**config.mk**
```make
export PLATFORM = asap7
export DESIGN_NAME = bulls_cows_game_ctrl
export DESIGN_NICKNAME = d
export VERILOG_FILES = /design/src/rtl/bulls_cows_game_ctrl.sv
export SDC_FILE = /design/constraint.sdc
export NUM_CORES = 1
export LEC_CHECK = 0
export BUFFER_PORTS_ARGS = -buffer_cell BUFx2_ASAP7_75t_R
export CORE_UTILIZATION = 60
export CORNER = BC
export CTS_BUF_LIST = BUFx8_ASAP7_75t_R
export DETAILED_ROUTE_END_ITERATION = 6
export PLACE_DENSITY = 0.85
export SLEW_MARGIN = 20
export SYNTH_ARGS = -nofsm -noshare
export SYNTH_HDL_FRONTEND = slang
export SYNTH_SLANG_ARGS = --single-unit
```
**constraint.sdc**
```tcl
# times in ps, capacitances in fF
create_clock -name clk -period 270 [get_ports clk]
set_input_delay 40.5 -clock clk [delete_from_list [all_inputs] [get_ports clk]]
set_output_delay 40.5 -clock clk [all_outputs]
set_load 2 [all_outputs]
```
**src/rtl/bulls_cows_game_ctrl.sv**
```systemverilog
// Two-digit Bulls & Cows game controller.
// A legal value has two distinct BCD digits. Each accepted guess is scored
// against the stored secret one cycle later, as one-hot bull/cow counts.
module bulls_cows_game_ctrl #(
  parameter int MAX_TRIES = 8
) (
  input  logic       clk,
  input  logic       rst,
  input  logic       set_secret,
  input  logic [7:0] secret_in,
  input  logic       guess_valid,
  input  logic [7:0] guess_in,
  output logic [2:0] bulls,
  output logic [2:0] cows,
  output logic       result_valid,
  output logic       err,
  output logic [3:0] attempts,
  output logic       ready,
  output logic       win,
  output logic       lose
);

  localparam logic [2:0] S_IDLE  = 3'd0;
  localparam logic [2:0] S_ARMED = 3'd1;
  localparam logic [2:0] S_EVAL  = 3'd2;
  localparam logic [2:0] S_WIN   = 3'd3;
  localparam logic [2:0] S_LOSE  = 3'd4;

  localparam logic [3:0] MAX_ATT = 4'(MAX_TRIES);

  logic [2:0] state;
  logic [2:0] state_nxt;
  logic [7:0] secret;
  logic [7:0] guess;
  logic [1:0] bull_n;
  logic [1:0] cow_n;
  logic       secret_ok;
  logic       guess_take;

  function automatic logic is_legal(input logic [7:0] v);
    return (v[7:4] <= 4'd9) && (v[3:0] <= 4'd9) && (v[7:4] != v[3:0]);
  endfunction

  function automatic logic [1:0] match_cnt(input logic a, input logic b);
    return {1'b0, a} + {1'b0, b};
  endfunction

  function automatic logic [2:0] to_onehot(input logic [1:0] n);
    case (n)
      2'd2:    return 3'b100;
      2'd1:    return 3'b010;
      default: return 3'b001;
    endcase
  endfunction

  // A legal secret overrides everything; a guess arriving alongside any
  // set_secret strobe is dropped, so only a lone guess in ARMED is considered.
  always_comb begin
    secret_ok  = set_secret && is_legal(secret_in);
    guess_take = (state == S_ARMED) && guess_valid && !set_secret;
    bull_n     = match_cnt(guess[7:4] == secret[7:4], guess[3:0] == secret[3:0]);
    cow_n      = match_cnt(guess[7:4] == secret[3:0], guess[3:0] == secret[7:4]);
  end

  // Next-state selection for the game FSM.
  always_comb begin
    state_nxt = state;
    if (secret_ok) begin
      state_nxt = S_ARMED;
    end else begin
      case (state)
        S_ARMED: if (guess_take && is_legal(guess_in)) state_nxt = S_EVAL;
        S_EVAL: begin
          if (bull_n == 2'd2)          state_nxt = S_WIN;
          else if (attempts == MAX_ATT) state_nxt = S_LOSE;
          else                          state_nxt = S_ARMED;
        end
        default: state_nxt = state;
      endcase
    end
  end

  // State, stored operands and all registered outputs.
  // Status levels are registered from the next state so they line up with it.
  always_ff @(posedge clk) begin
    if (rst) begin
      state        <= S_IDLE;
      secret       <= 8'h00;
      guess        <= 8'h00;
      attempts     <= 4'd0;
      bulls        <= 3'b001;
      cows         <= 3'b001;
      result_valid <= 1'b0;
      err          <= 1'b0;
      ready        <= 1'b0;
      win          <= 1'b0;
      lose         <= 1'b0;
    end else begin
      state        <= state_nxt;
      ready        <= (state_nxt == S_ARMED);
      win          <= (state_nxt == S_WIN);
      lose         <= (state_nxt == S_LOSE);
      result_valid <= 1'b0;
      err          <= set_secret && !secret_ok;
      if (secret_ok) begin
        secret   <= secret_in;
        attempts <= 4'd0;
        bulls    <= 3'b001;
        cows     <= 3'b001;
      end else begin
        if (guess_take) begin
          if (is_legal(guess_in)) begin
            guess <= guess_in;
            if (attempts < MAX_ATT) attempts <= attempts + 4'd1;
          end else begin
            err <= 1'b1;
          end
        end
        if (state == S_EVAL) begin
          bulls        <= to_onehot(bull_n);
          cows         <= to_onehot(cow_n);
          result_valid <= 1'b1;
        end
      end
    end
  end

endmodule
```
# Word level (Yosys, flattened, before mapping)
# Index checks and enable logic that the tools add are counted.
dict set report totals {
  ff_bits 34
  wordCells 61
}
dict set report op_classes {
  order_cmp 5
  muxes 11
  n_eq_ne 16
  add_sub_neg 3
  n_bitwise 1
  n_reduce_logical 14
}
# operator n
set ops {}
lappend ops {{case mux 3 bit (2 select lines)} 3}
lappend ops {{== test 4 bit} 4}
lappend ops {{<= comparator 4 bit, second input constant} 4}
lappend ops {{2-to-1 mux 3 bit} 4}
lappend ops {{logical AND 1 bit} 9}
lappend ops {{!= test 4 bit} 2}
lappend ops {{== test 3 x 1 -> 1 bit, second input constant} 2}
lappend ops {{== test 3 x 2 -> 1 bit, second input constant} 2}
lappend ops {{AND reduction 3 bit} 2}
lappend ops {{adder 1 x 1 -> 2 bit} 2}
lappend ops {{adder 4 x 1 -> 4 bit, second input constant} 1}
lappend ops {{== test 2 x 1 -> 1 bit, second input constant} 2}
lappend ops {{== test 2 bit, second input constant} 2}
lappend ops {{== test 4 bit, second input constant} 1}
lappend ops {{less-than comparator 4 bit, second input constant} 1}
lappend ops {{2-to-1 mux 1 bit} 4}
lappend ops {{== test 3 bit, second input constant} 1}
lappend ops {{zero test 1 bit} 2}
lappend ops {{OR reduction 2 bit} 1}
lappend ops {{inverter 1 bit} 1}

# Longest topological paths before layout
# Gate-level depths: netlist (run 1).
dict set report logic_depth {
  ltp_word 9
  mapped_depth 6
  ltp_nobuf 5
}

# Worst setup path after synthesis (run 1)
# No wires, ideal clock.
dict set report synth_path {
  kind {flip-flop to flip-flop}
  start {reg guess[4]}
  end {reg win}
  setup_ps 15.4
  slack_ps 85.4
  arrival_time_ps 169.2
  n_path_buf 0
  stages_incl_launch_ff 6
  required_ps 254.6
  cell_sequence {DFFHQNx1 XOR2x2 OR4x1 OR3x1 NAND3x2 AND4x1}
}
dict set report synth_via {
  elab_chain_cells 7
}
# element line_no
set synth_rtl {}
lappend synth_rtl {{from (decl)} 34} ;# logic [7:0] guess;
lappend synth_rtl {{from (signal assigned)} 113} ;# guess <= guess_in;
lappend synth_rtl {{== test 4 bit} 61} ;# bull_n = match_cnt(guess[7:4] == secret[7:4], guess[3:0] == secret[3:0]);
lappend synth_rtl {{adder 1 x 1 -> 2 bit} 45} ;# return {1'b0, a} + {1'b0, b};
lappend synth_rtl {{== test 2 bit} 74} ;# if (bull_n == 2'd2) state_nxt = S_WIN;
lappend synth_rtl {{2-to-1 mux 3 bit} 74}
lappend synth_rtl {{case mux 3 bit (2 select lines)} 71} ;# case (state)
lappend synth_rtl {{2-to-1 mux 3 bit} 68} ;# if (secret_ok) begin
lappend synth_rtl {{== test 3 x 2 -> 1 bit} 101} ;# win <= (state_nxt == S_WIN);
lappend synth_rtl {{to (signal assigned)} 101}
lappend synth_rtl {{to (decl)} 19} ;# output logic win,
# No other way between the ends.
# A chain may end at the register's enable or synchronous reset.

# Worst setup path in the final report (run 1)
dict set report layout_path {
  start {reg state[2]}
  end {reg guess[6]}
}
dict set report layout_via {
  elab_chain_cells 4
}
# element line_no
set layout_rtl {}
lappend layout_rtl {{from (decl)} 31} ;# logic [2:0] state;
lappend layout_rtl {{from (signal assigned)} 99} ;# state <= state_nxt;
lappend layout_rtl {{== test 3 x 1 -> 1 bit} 60} ;# guess_take = (state == S_ARMED) && guess_valid && !set_secret;
lappend layout_rtl {{logical AND 1 bit (2 in a row)} 60}
lappend layout_rtl {{AND reduction 3 bit (no line)} --}
# No other way between the ends.

==> results of run 1 <==
[stage by stage]
step / instance area [µm²] / hold slack [ps] / instances / power, W
finish: 31.7 / 23.9 / 278 / 0.000461
global route: 31.7 / 23.0 / 278 / 0.000470
CTS: 31.7 / 23.9 / 278 / 0.000461
detailed placement: 30.6 / 35.4 / 270 / 0.000299
global placement: 30.6 / 35.1 / 270 / 0.000298
floorplan: 27.1 / 34.1 / 192 / 0.000283
[report_power, final]
| group | total (W) | internal [W] | switching (W) |
|---|---|---|---|
| clock | 0.000167 | 0.0000902 | 0.0000770 |
| sequential | 0.000207 | 0.000199 | 0.00000866 |
| combinational | 0.0000865 | 0.0000515 | 0.0000350 |
[per-layer routing]
| layer | track usage (%) | vias up | wire length, µm | part of all wire (%) |
|---|---|---|---|---|
| M3 | 15.9 | 75 | 231 | 49 |
| M1 | - | 730 | - | - |
| M2 | 15.9 | 950 | 179 | 38 |
| M5 | 3.82 | 0 | 26 | 5.6 |
| M6 | 0 | 0 | 0 | 0 |
| M4 | 2.68 | 25 | 29 | 6.2 |
| M7 | 0 | - | 0 | 0 |
[worst max path at each step]
| stage | start | cells after the start | endpoint |
|---|---|---|---|
| 2_1_floorplan | guess[4] | 5 | win |
| 3_3_place_gp | secret_in[7] | 6 | win |
| 3_5_place_dp | guess_in[6] | 7 | guess[4] |
| 4_1_cts | state[2] | 6 | guess[4] |
| 5_1_grt | state[2] | 6 | guess[4] |
| 6_report | state[2] | 6 | guess[6] |
[cell usage in the layout, fill, tap and decap left out, types with 2 or more instances in the layout]
| cell | instances |
|---|---|
| DFFHQNx1 | 34 |
| BUFx2 | 34 |
| XNOR2x2 | 22 |
| NAND2x1 | 21 |
| INVx1 | 19 |
| OA211x2 | 19 |
| XOR2x2 | 12 |
| AND2x2 | 7 |
| OR4x1 | 6 |
| OR3x1 | 6 |
| AND4x1 | 6 |
| OAI21x1 | 5 |
| AO21x1 | 5 |
| BUFx8 | 5 |
| AND3x1 | 4 |
| OA21x2 | 4 |
| AOI21x1 | 3 |
| NOR2x1 | 3 |
| OR2x2 | 2 |
| AND5x1 | 2 |
| INVx4 | 2 |
[critical path, cell delays in order, from the launching register on]
cell	delay [ps]
DFFHQNx1	55
NAND2x1	9
OR4x1	28
OR3x2	36
BUFx3	28
NAND2x1	12
OA211x2	21
[cells by family after synthesis]
group,after synthesis,synth area share (%)
buffers and inverters,24,4.74
and+or+nand+nor,62,22.3
DFF,34,36.6
AOI/OAI and AO/OA,38,16.2
xor gates and xnor gates,34,20.1
[registers in the layout (all words and copies together), names as in the netlist]
name          flops
ready             1
win               1
secret            8
lose              1
err               1
guess             8
cows              3
state             3
attempts          4
result_valid      1
bulls             3
[cell type report]
cell class / count / area [µm²]
multi-input cells: 134 / 15.9
fillers: 239 / 11.3
flip-flops and latches: 34 / 9.91
repair buffers: 35 / 2.57
well taps: 48 / 1.40
clock buffers: 5 / 0.875
inverters: 19 / 0.831
clock inverters: 3 / 0.248
==> metrics.cfg, run 1 <==
[status]
status = finished clean

[critical_path]
crit_type = reg -> reg
reg2reg_slack_ps = 69
r2r_cells = 6
crit_path_start_kind = register
regToRegEndpoint = guess[6]
critPathMaxFanout = 16
crit_required_ps = 299
reg2reg_from = state[2]
cp.arrival_ps = 229
end_kind = register

[yosys]
synth_area_leaders = DFFHQNx1 37%, XNOR2x2 13%, OA211x2 8.2%, XOR2x2 7.1%, NAND2x1 6.8%
synthesis.nets = 212
ys_types = 28
synth_top_area_share_pct = 36.6
synth.avg_cell_area_um2 = 0.141
yosysSeqAreaShare_pct = 36.6
ys_ff_latch = 34
yosysMostFrequentCell = DFFHQNx1
yosysWarnings = 1
syn_inst = 192
ys.flop_type = DFFHQNx1
synthTopCellsByCount = 34 x DFFHQNx1, 22 x XNOR2x2, 21 x NAND2x1
async_reset_ff_share_pct = 0
yosysTopAreaCell = DFFHQNx1
syn_area_um2 = 27.1

[timing]
finalSetupViolations = 0
slew_headroom_pct = 76.1
final-max-slew-violation-count = 0
setup_ws_ps = 69.3
setup-tns-final_ps = 0
grt_setup_unrepaired = false
hold_viol = 0
skew_ps = 1.75
post-route-period-util_pct = 74.3
max_freq_mhz = 4980
tightestPinTransition_ps = 76.5
fin_crit_ps = 201

[drt]
drc_errors = 0
via_per_inst = 6.40
antenna_left = 0
wl_um = 467
first_pass_iters = 3
routed-via-count = 1780
detail_route.wl_per_cell_um = 1.68
drt-initial-drc-count = 28

[floorplan]
ios = 35
rows = 24
coreArea_um2 = 43.0
die_h_um = 8.72
die-width_um = 8.72
die_area_um2 = 76.0
start_util_pct = 62.9

[cts]
cts_tree = built
ctsHoldBuffers = 0
cts_buffer_depth = 2
htreeDepth = 2
clkTransAtPathRegs_ps = 12
post_cts_resized = 0
cts_inserted_buffers = 5
clockRootBuffer = BUFx8
postCtsSetupBuffers = 0
clock_latency_ps = 36
cts_sinks = 34

[layout]
syn_to_final_growth_pct = 17.1
finalNetCount = 249
num_antenna_cells = 0
final_util_pct = 73.7
drive_gt1_share_pct = 49.6

[place]
place_congestion = 0.489
dp_slack_ps = 55.5
hpwl_um = 362
io_buffers = 34

[global_route]
grt_pass1_vias = 1657
grt_max_degree = 20
grt_first_pass_wirelength_um = 752
grt-ovfl-total = 0
grt_usage_pct = 7.86

[worst_hold_path]
min_to = err
min_path_cells = 2
holdCritPathClass = in -> reg
hp-start = set_secret

[job]
max_cap_violations = 0

[power]
cellLeakagePower_nw = 21.3
power_per_cell_area_nw_per_um2 = 14500
peakVddDrop_v = 0.00415

Note: power is estimated with default switching activity, not from simulation.
==> run 2, diff against run 1 <==
--- a/config.mk
+++ b/config.mk
@@ -6,11 +6,11 @@
 export NUM_CORES = 1
 export LEC_CHECK = 0
 export BUFFER_PORTS_ARGS = -buffer_cell BUFx2_ASAP7_75t_R
-export CORE_UTILIZATION = 60
+export CORE_UTILIZATION = 58
 export CORNER = BC
 export CTS_BUF_LIST = BUFx8_ASAP7_75t_R
 export DETAILED_ROUTE_END_ITERATION = 6
-export PLACE_DENSITY = 0.85
+export PLACE_DENSITY = 0.83
 export SLEW_MARGIN = 20
 export SYNTH_ARGS = -nofsm -noshare
 export SYNTH_HDL_FRONTEND = slang
==> constraint.sdc (replaced) <==
# times in ps, capacitances in fF
create_clock -name clk -period 210 [get_ports clk]
set_input_delay 31.5 -clock clk [delete_from_list [all_inputs] [get_ports clk]]
set_output_delay 31.5 -clock clk [all_outputs]
set_load 2 [all_outputs]
==> run 2 against run 1 <==
  * Power rose by 29%
  * Worst hold slack lost 9.2 ps
  * Core utilization decreased by 3.3 points
  * Sequential power up 29%
  * Via count is 0.56% higher
  * Cell area grew 1.9%
  * First-iteration DRC count grew 21%
  * Register-to-register slack got worse by 51 ps
  * Cell count rose by 2.9%
  * Flip-flop and latch count stayed put
  * Die area is 2.7% higher
==> metrics.cfg, run 2 (synthesized netlist as in run 1, its figures left out) <==
[layout]
layout_common_cells = 34 x DFFHQNx1, 34 x BUFx2, 22 x XNOR2x2
final_util_pct = 70.4
finalNetCount = 255
num_antenna_cells = 0
final_cells = 286
drive_gt1_share_pct = 50.4
reg_top3 = guess x8, secret x8, attempts x4
syn_to_final_growth_pct = 19.4
final_area_um2 = 32.3

[global_route]
grt_usage_pct = 7.68
grt_first_pass_wirelength_um = 754
m2_usage_pct = 15.4
grt-ovfl-total = 0
grt_pass1_vias = 1791
gr-usage-m4_pct = 3.25
busiest_layer = M2
use_m3_pct = 14.9
grt_max_degree = 19

[cts]
clkTransAtPathRegs_ps = 12
ctsHoldBuffers = 0
htreeDepth = 2
postCtsSetupBuffers = 0
cts_tree = built
cts_buffer_depth = 2
cts_sinks = 34
post_cts_resized = 0
clock_latency_ps = 36
clockRootBuffer = BUFx8
cts_inserted_buffers = 5

[power]
peakVddDrop_v = 0.00397
cellLeakagePower_nw = 22.0
p_clk_share_pct = 36.4
pwr-share-seq_pct = 44.7
power_switching_w = 0.000141
switching_share_pct = 23.6
power_per_cell_area_nw_per_um2 = 18400
pwr-share-comb_pct = 18.9
p_int_w = 0.000455

[critical_path]
cp_slowest_stage_delay_ps = 51
path_cells = XOR2x2, OR4x1, OR3x1, NAND3x2, AND4x1
cp_num_buf_inv = 0
end_kind = register
crit_required_ps = 238
cp.arrival_ps = 220
critical_path.top_delay_family = simple AND/OR/NAND/NOR gates
crit_path_start_kind = register
critPathMaxFanout = 4
slowest_stage = DFFHQNx1
crit_type = reg -> reg

[timing]
final-max-slew-violation-count = 0
finalSetupViolations = 0
slew_headroom_pct = 86.0
setup-tns-final_ps = 0
grt_setup_unrepaired = false
fin_crit_ps = 192
skew_ps = 1.75
tightestPinTransition_ps = 44.7
hold_viol = 0
whs_ps = 14.7
max_freq_mhz = 5210
post-route-period-util_pct = 91.4

[floorplan]
coreArea_um2 = 45.9
ios = 35
rows = 25
start_util_pct = 59.0
die_h_um = 8.83
die-width_um = 8.83
die_area_um2 = 78.0

[drt]
detail_route.wl_per_cell_um = 1.56
via_per_inst = 6.26
drc_errors = 0
drt-initial-drc-count = 34
wl_um = 446
wl_m3_um = 210
antenna_left = 0
m4_length_um = 35
wl_m2_um = 172
routed-via-count = 1790
first_pass_iters = 4

[place]
io_buffers = 34
place_congestion = 0.505
numPlacedInstances = 278
place_area_um2 = 31.2
hpwl_um = 362

[worst_hold_path]
holdCritPathClass = in -> reg

[job]
max_cap_violations = 0

[status]
status = finished clean

## run 2: cell types whose count changed in the layout (fill, tap and decap cells not counted), sizes merged
cell / change
BUF: +7
INV: -1
## run 2: cell type report
cell class,count,area (µm²)
Multi-Input combinational cell,134,15.9
Clock buffer,6,1.05
Inverter,19,0.831
Tap cell,50,1.46
Timing Repair Buffer,41,3.09
Sequential cell,34,9.91
Clock inverter,2,0.102
Fill cell,257,13.6
## run 2: power groups by stage
stage | clock [W] | sequential (W) | combinational, W
after detailed placement | 0 | 0.000274 | 0.000112
after global routing | 0.000225 | 0.000267 | 0.000116
final | 0.000217 | 0.000267 | 0.000112
after floorplan | 0 | 0.000273 | 0.0000914
after CTS | 0.000219 | 0.000267 | 0.000113
after global placement | 0 | 0.000274 | 0.000111
## run 2: worst register-to-register path, stage delays in order (launching register included)
cell	delay (ps)
DFFHQNx1	51
XOR2x2	28
OR4x1	32
OR3x1	31
NAND3x2	18
AND4x1	24
## run 2: worst paths after layout
check | slack (ps) | depth (start not counted) | from | to
worst min register to register | 36 | 1 | bulls[0] | bulls[0]
worst max register to register | 18 | 5 | guess[7] | win
worst max-delay path | 18 | 5 | guess[7] | win
worst min-delay path | 15 | 2 | set_secret | err
## run 2: metal layers
| layer | vias up | share of wire (%) |
|---|---|---|
| M6 | 0 | 0 |
| M2 | 930 | 39 |
| M4 | 30 | 7.8 |
| M3 | 86 | 47 |
| M1 | 742 | - |
| M7 | - | 0 |
| M5 | 2 | 6.3 |
## run 2: metrics by stage
| stage | total power, W | setup WS [ps] |
|---|---|---|
| after global routing | 0.000609 | 13.2 |
| after CTS | 0.000599 | 18.1 |
| after detailed placement | 0.000386 | 15.0 |
| after global placement | 0.000386 | 15.7 |
| final | 0.000596 | 18.1 |
| after floorplan | 0.000364 | 25.4 |
==> run 3, diff against run 2 <==
--- a/config.mk
+++ b/config.mk
@@ -5,12 +5,12 @@
 export SDC_FILE = /design/constraint.sdc
 export NUM_CORES = 1
 export LEC_CHECK = 0
+export ABC_CLOCK_PERIOD_IN_PS = 210
 export BUFFER_PORTS_ARGS = -buffer_cell BUFx2_ASAP7_75t_R
-export CORE_UTILIZATION = 58
+export CORE_UTILIZATION = 40
 export CORNER = BC
 export CTS_BUF_LIST = BUFx8_ASAP7_75t_R
 export DETAILED_ROUTE_END_ITERATION = 6
-export PLACE_DENSITY = 0.83
 export SLEW_MARGIN = 20
 export SYNTH_ARGS = -nofsm -noshare
 export SYNTH_HDL_FRONTEND = slang
==> run 3 against run 2 <==
  * Cell count up 4.5%
  * Sequential share of layout area is 0.80 points lower
  * Critical path depth did not move
  * Core utilization is 20 points lower
  * Sequential power is essentially flat
  * Flip-flop and latch count unchanged
  * Global-route usage is 1.7 points lower
  * Register-to-register slack worse by 3 ps
  * Worst hold slack improved by 1.4 ps
  * Routed wire length rose by 5.8%
  * Non-clock buffer count up 3
  * Critical path type unchanged
  * Critical endpoint unchanged
==> metrics.cfg, run 3 (synthesized netlist as in run 1, its figures left out) <==
[job]
max_cap_violations = 0

[power]
power_per_cell_area_nw_per_um2 = 19300
p_int_w = 0.000497
switching_share_pct = 22.4
pwr-share-seq_pct = 41.5
cellLeakagePower_nw = 22.8
p_clk_share_pct = 40.3
peakVddDrop_v = 0.00461
pwr-share-comb_pct = 18.1
power_switching_w = 0.000143

[timing]
setup_ws_ps = 15.6
fin_crit_ps = 194
slew_headroom_pct = 86.0
setup-tns-final_ps = 0
post-route-period-util_pct = 92.6
skew_ps = 1.84
max_freq_mhz = 5140
final-max-slew-violation-count = 0
grt_setup_unrepaired = false
finalSetupViolations = 0
hold_viol = 0
tightestPinTransition_ps = 44.7

[floorplan]
die_h_um = 10.2
ios = 35
die_area_um2 = 105
die-width_um = 10.2
start_util_pct = 41.0
coreArea_um2 = 66.0
rows = 30

[cts]
ctsHoldBuffers = 0
cts_sinks = 34
cts_buffer_depth = 2
htreeDepth = 2
clkTransAtPathRegs_ps = 11
post_cts_resized = 0
postCtsSetupBuffers = 0
clockRootBuffer = BUFx8
cts_inserted_buffers = 5
cts_tree = built
clock_latency_ps = 36

[critical_path]
regToRegEndpoint = win
reg2reg_from = guess[4]
reg2reg_slack_ps = 16
critPathMaxFanout = 4
crit_required_ps = 237
crit_type = reg -> reg
end_kind = register
r2r_cells = 5
crit_end = win
crit_path_start_kind = register
critical_path.startpoint = guess[4]
cp.arrival_ps = 221

[drt]
antenna_left = 0
wl_m3_um = 219
detail_route.wl_per_cell_um = 1.58
routed-via-count = 1774
wl_um = 472
wl_m2_um = 191
highest_layer = M5
m4_length_um = 35
drt-initial-drc-count = 26
first_pass_iters = 2
drc_errors = 0
via_per_inst = 5.93

[global_route]
grt-ovfl-total = 0
grt_first_pass_wirelength_um = 760
grt_usage_pct = 5.97
grt_pass1_vias = 1676
grt_max_degree = 19

[layout]
finalNetCount = 258
num_antenna_cells = 0
final_area_um2 = 33.2
reg_top3 = guess x8, secret x8, attempts x4
syn_to_final_growth_pct = 22.6
layout_common_cells = 34 x DFFHQNx1, 34 x BUFx2, 22 x XNOR2x2
drive_gt1_share_pct = 51.5

[place]
dp_slack_ps = 8.99
place_congestion = 0.551
io_buffers = 34
hpwl_um = 377
place_area_um2 = 31.8

[worst_hold_path]
holdCritPathClass = in -> reg

[status]
status = finished clean

==> run 3: changes by cell type in the layout (fill, tap and decap cells not counted) <==
cell and delta:
BUFx3 +2, BUFx6f +1, BUFx8 +2, INVx1 -1
INVx2 -1
==> run 3: layer usage <==
metal	vias up	GRT usage (%)
M7	-	0
M6	0	0
M5	0	2.79
M4	26	2.48
M3	65	11.2
M2	935	12.8
M1	748	-
==> run 3: worst min path at each step <==
stage                    start       end  slack [ps]  cells after the start
CTS                 set_secret       err          16                      2
detailed placement    bulls[0]  bulls[0]          36                      1
finish              set_secret       err          16                      2
global route        set_secret       err          16                      2
global placement      bulls[0]  bulls[0]          35                      1
floorplan             bulls[0]  bulls[0]          34                      1
==> run 3: cell type report <==
cell class / instances / area [µm²]
fill: 349 / 32.9
multi-input combinational: 134 / 15.9
sequential: 34 / 9.91
timing repair buffer: 44 / 3.41
tap: 60 / 1.75
clock buffer: 8 / 1.40
inverter: 19 / 0.831
==> run 3: power groups by stage <==
stage          sequential, W  clock, W  combinational, W
4_1_cts             0.000266  0.000261          0.000117
3_5_place_dp        0.000274         0          0.000116
5_1_grt             0.000267  0.000267          0.000121
2_1_floorplan       0.000273         0         0.0000914
6_report            0.000266  0.000258          0.000116
3_3_place_gp        0.000274         0          0.000116
==> run 3: per-stage QoR <==
| step | power [W] | hold slack, ps | instances | utilization, % |
|---|---|---|---|---|
| 3_3_place_gp | 0.000390 | 35.3 | 291 | 48.1 |
| 5_1_grt | 0.000655 | 16.0 | 299 | 50.2 |
| 3_5_place_dp | 0.000390 | 35.6 | 291 | 48.1 |
| 4_1_cts | 0.000644 | 16.0 | 299 | 50.2 |
| 2_1_floorplan | 0.000364 | 34.1 | 192 | - |
| 6_report | 0.000641 | 16.0 | 299 | 50.2 |
==> run 3: worst max-delay path: stages (launching register included) <==
cell,delay (ps)
DFFHQNx1,51
XOR2x2,28
OR4x1,33
OR3x1,31
NAND3x2,17
AND4x1,24
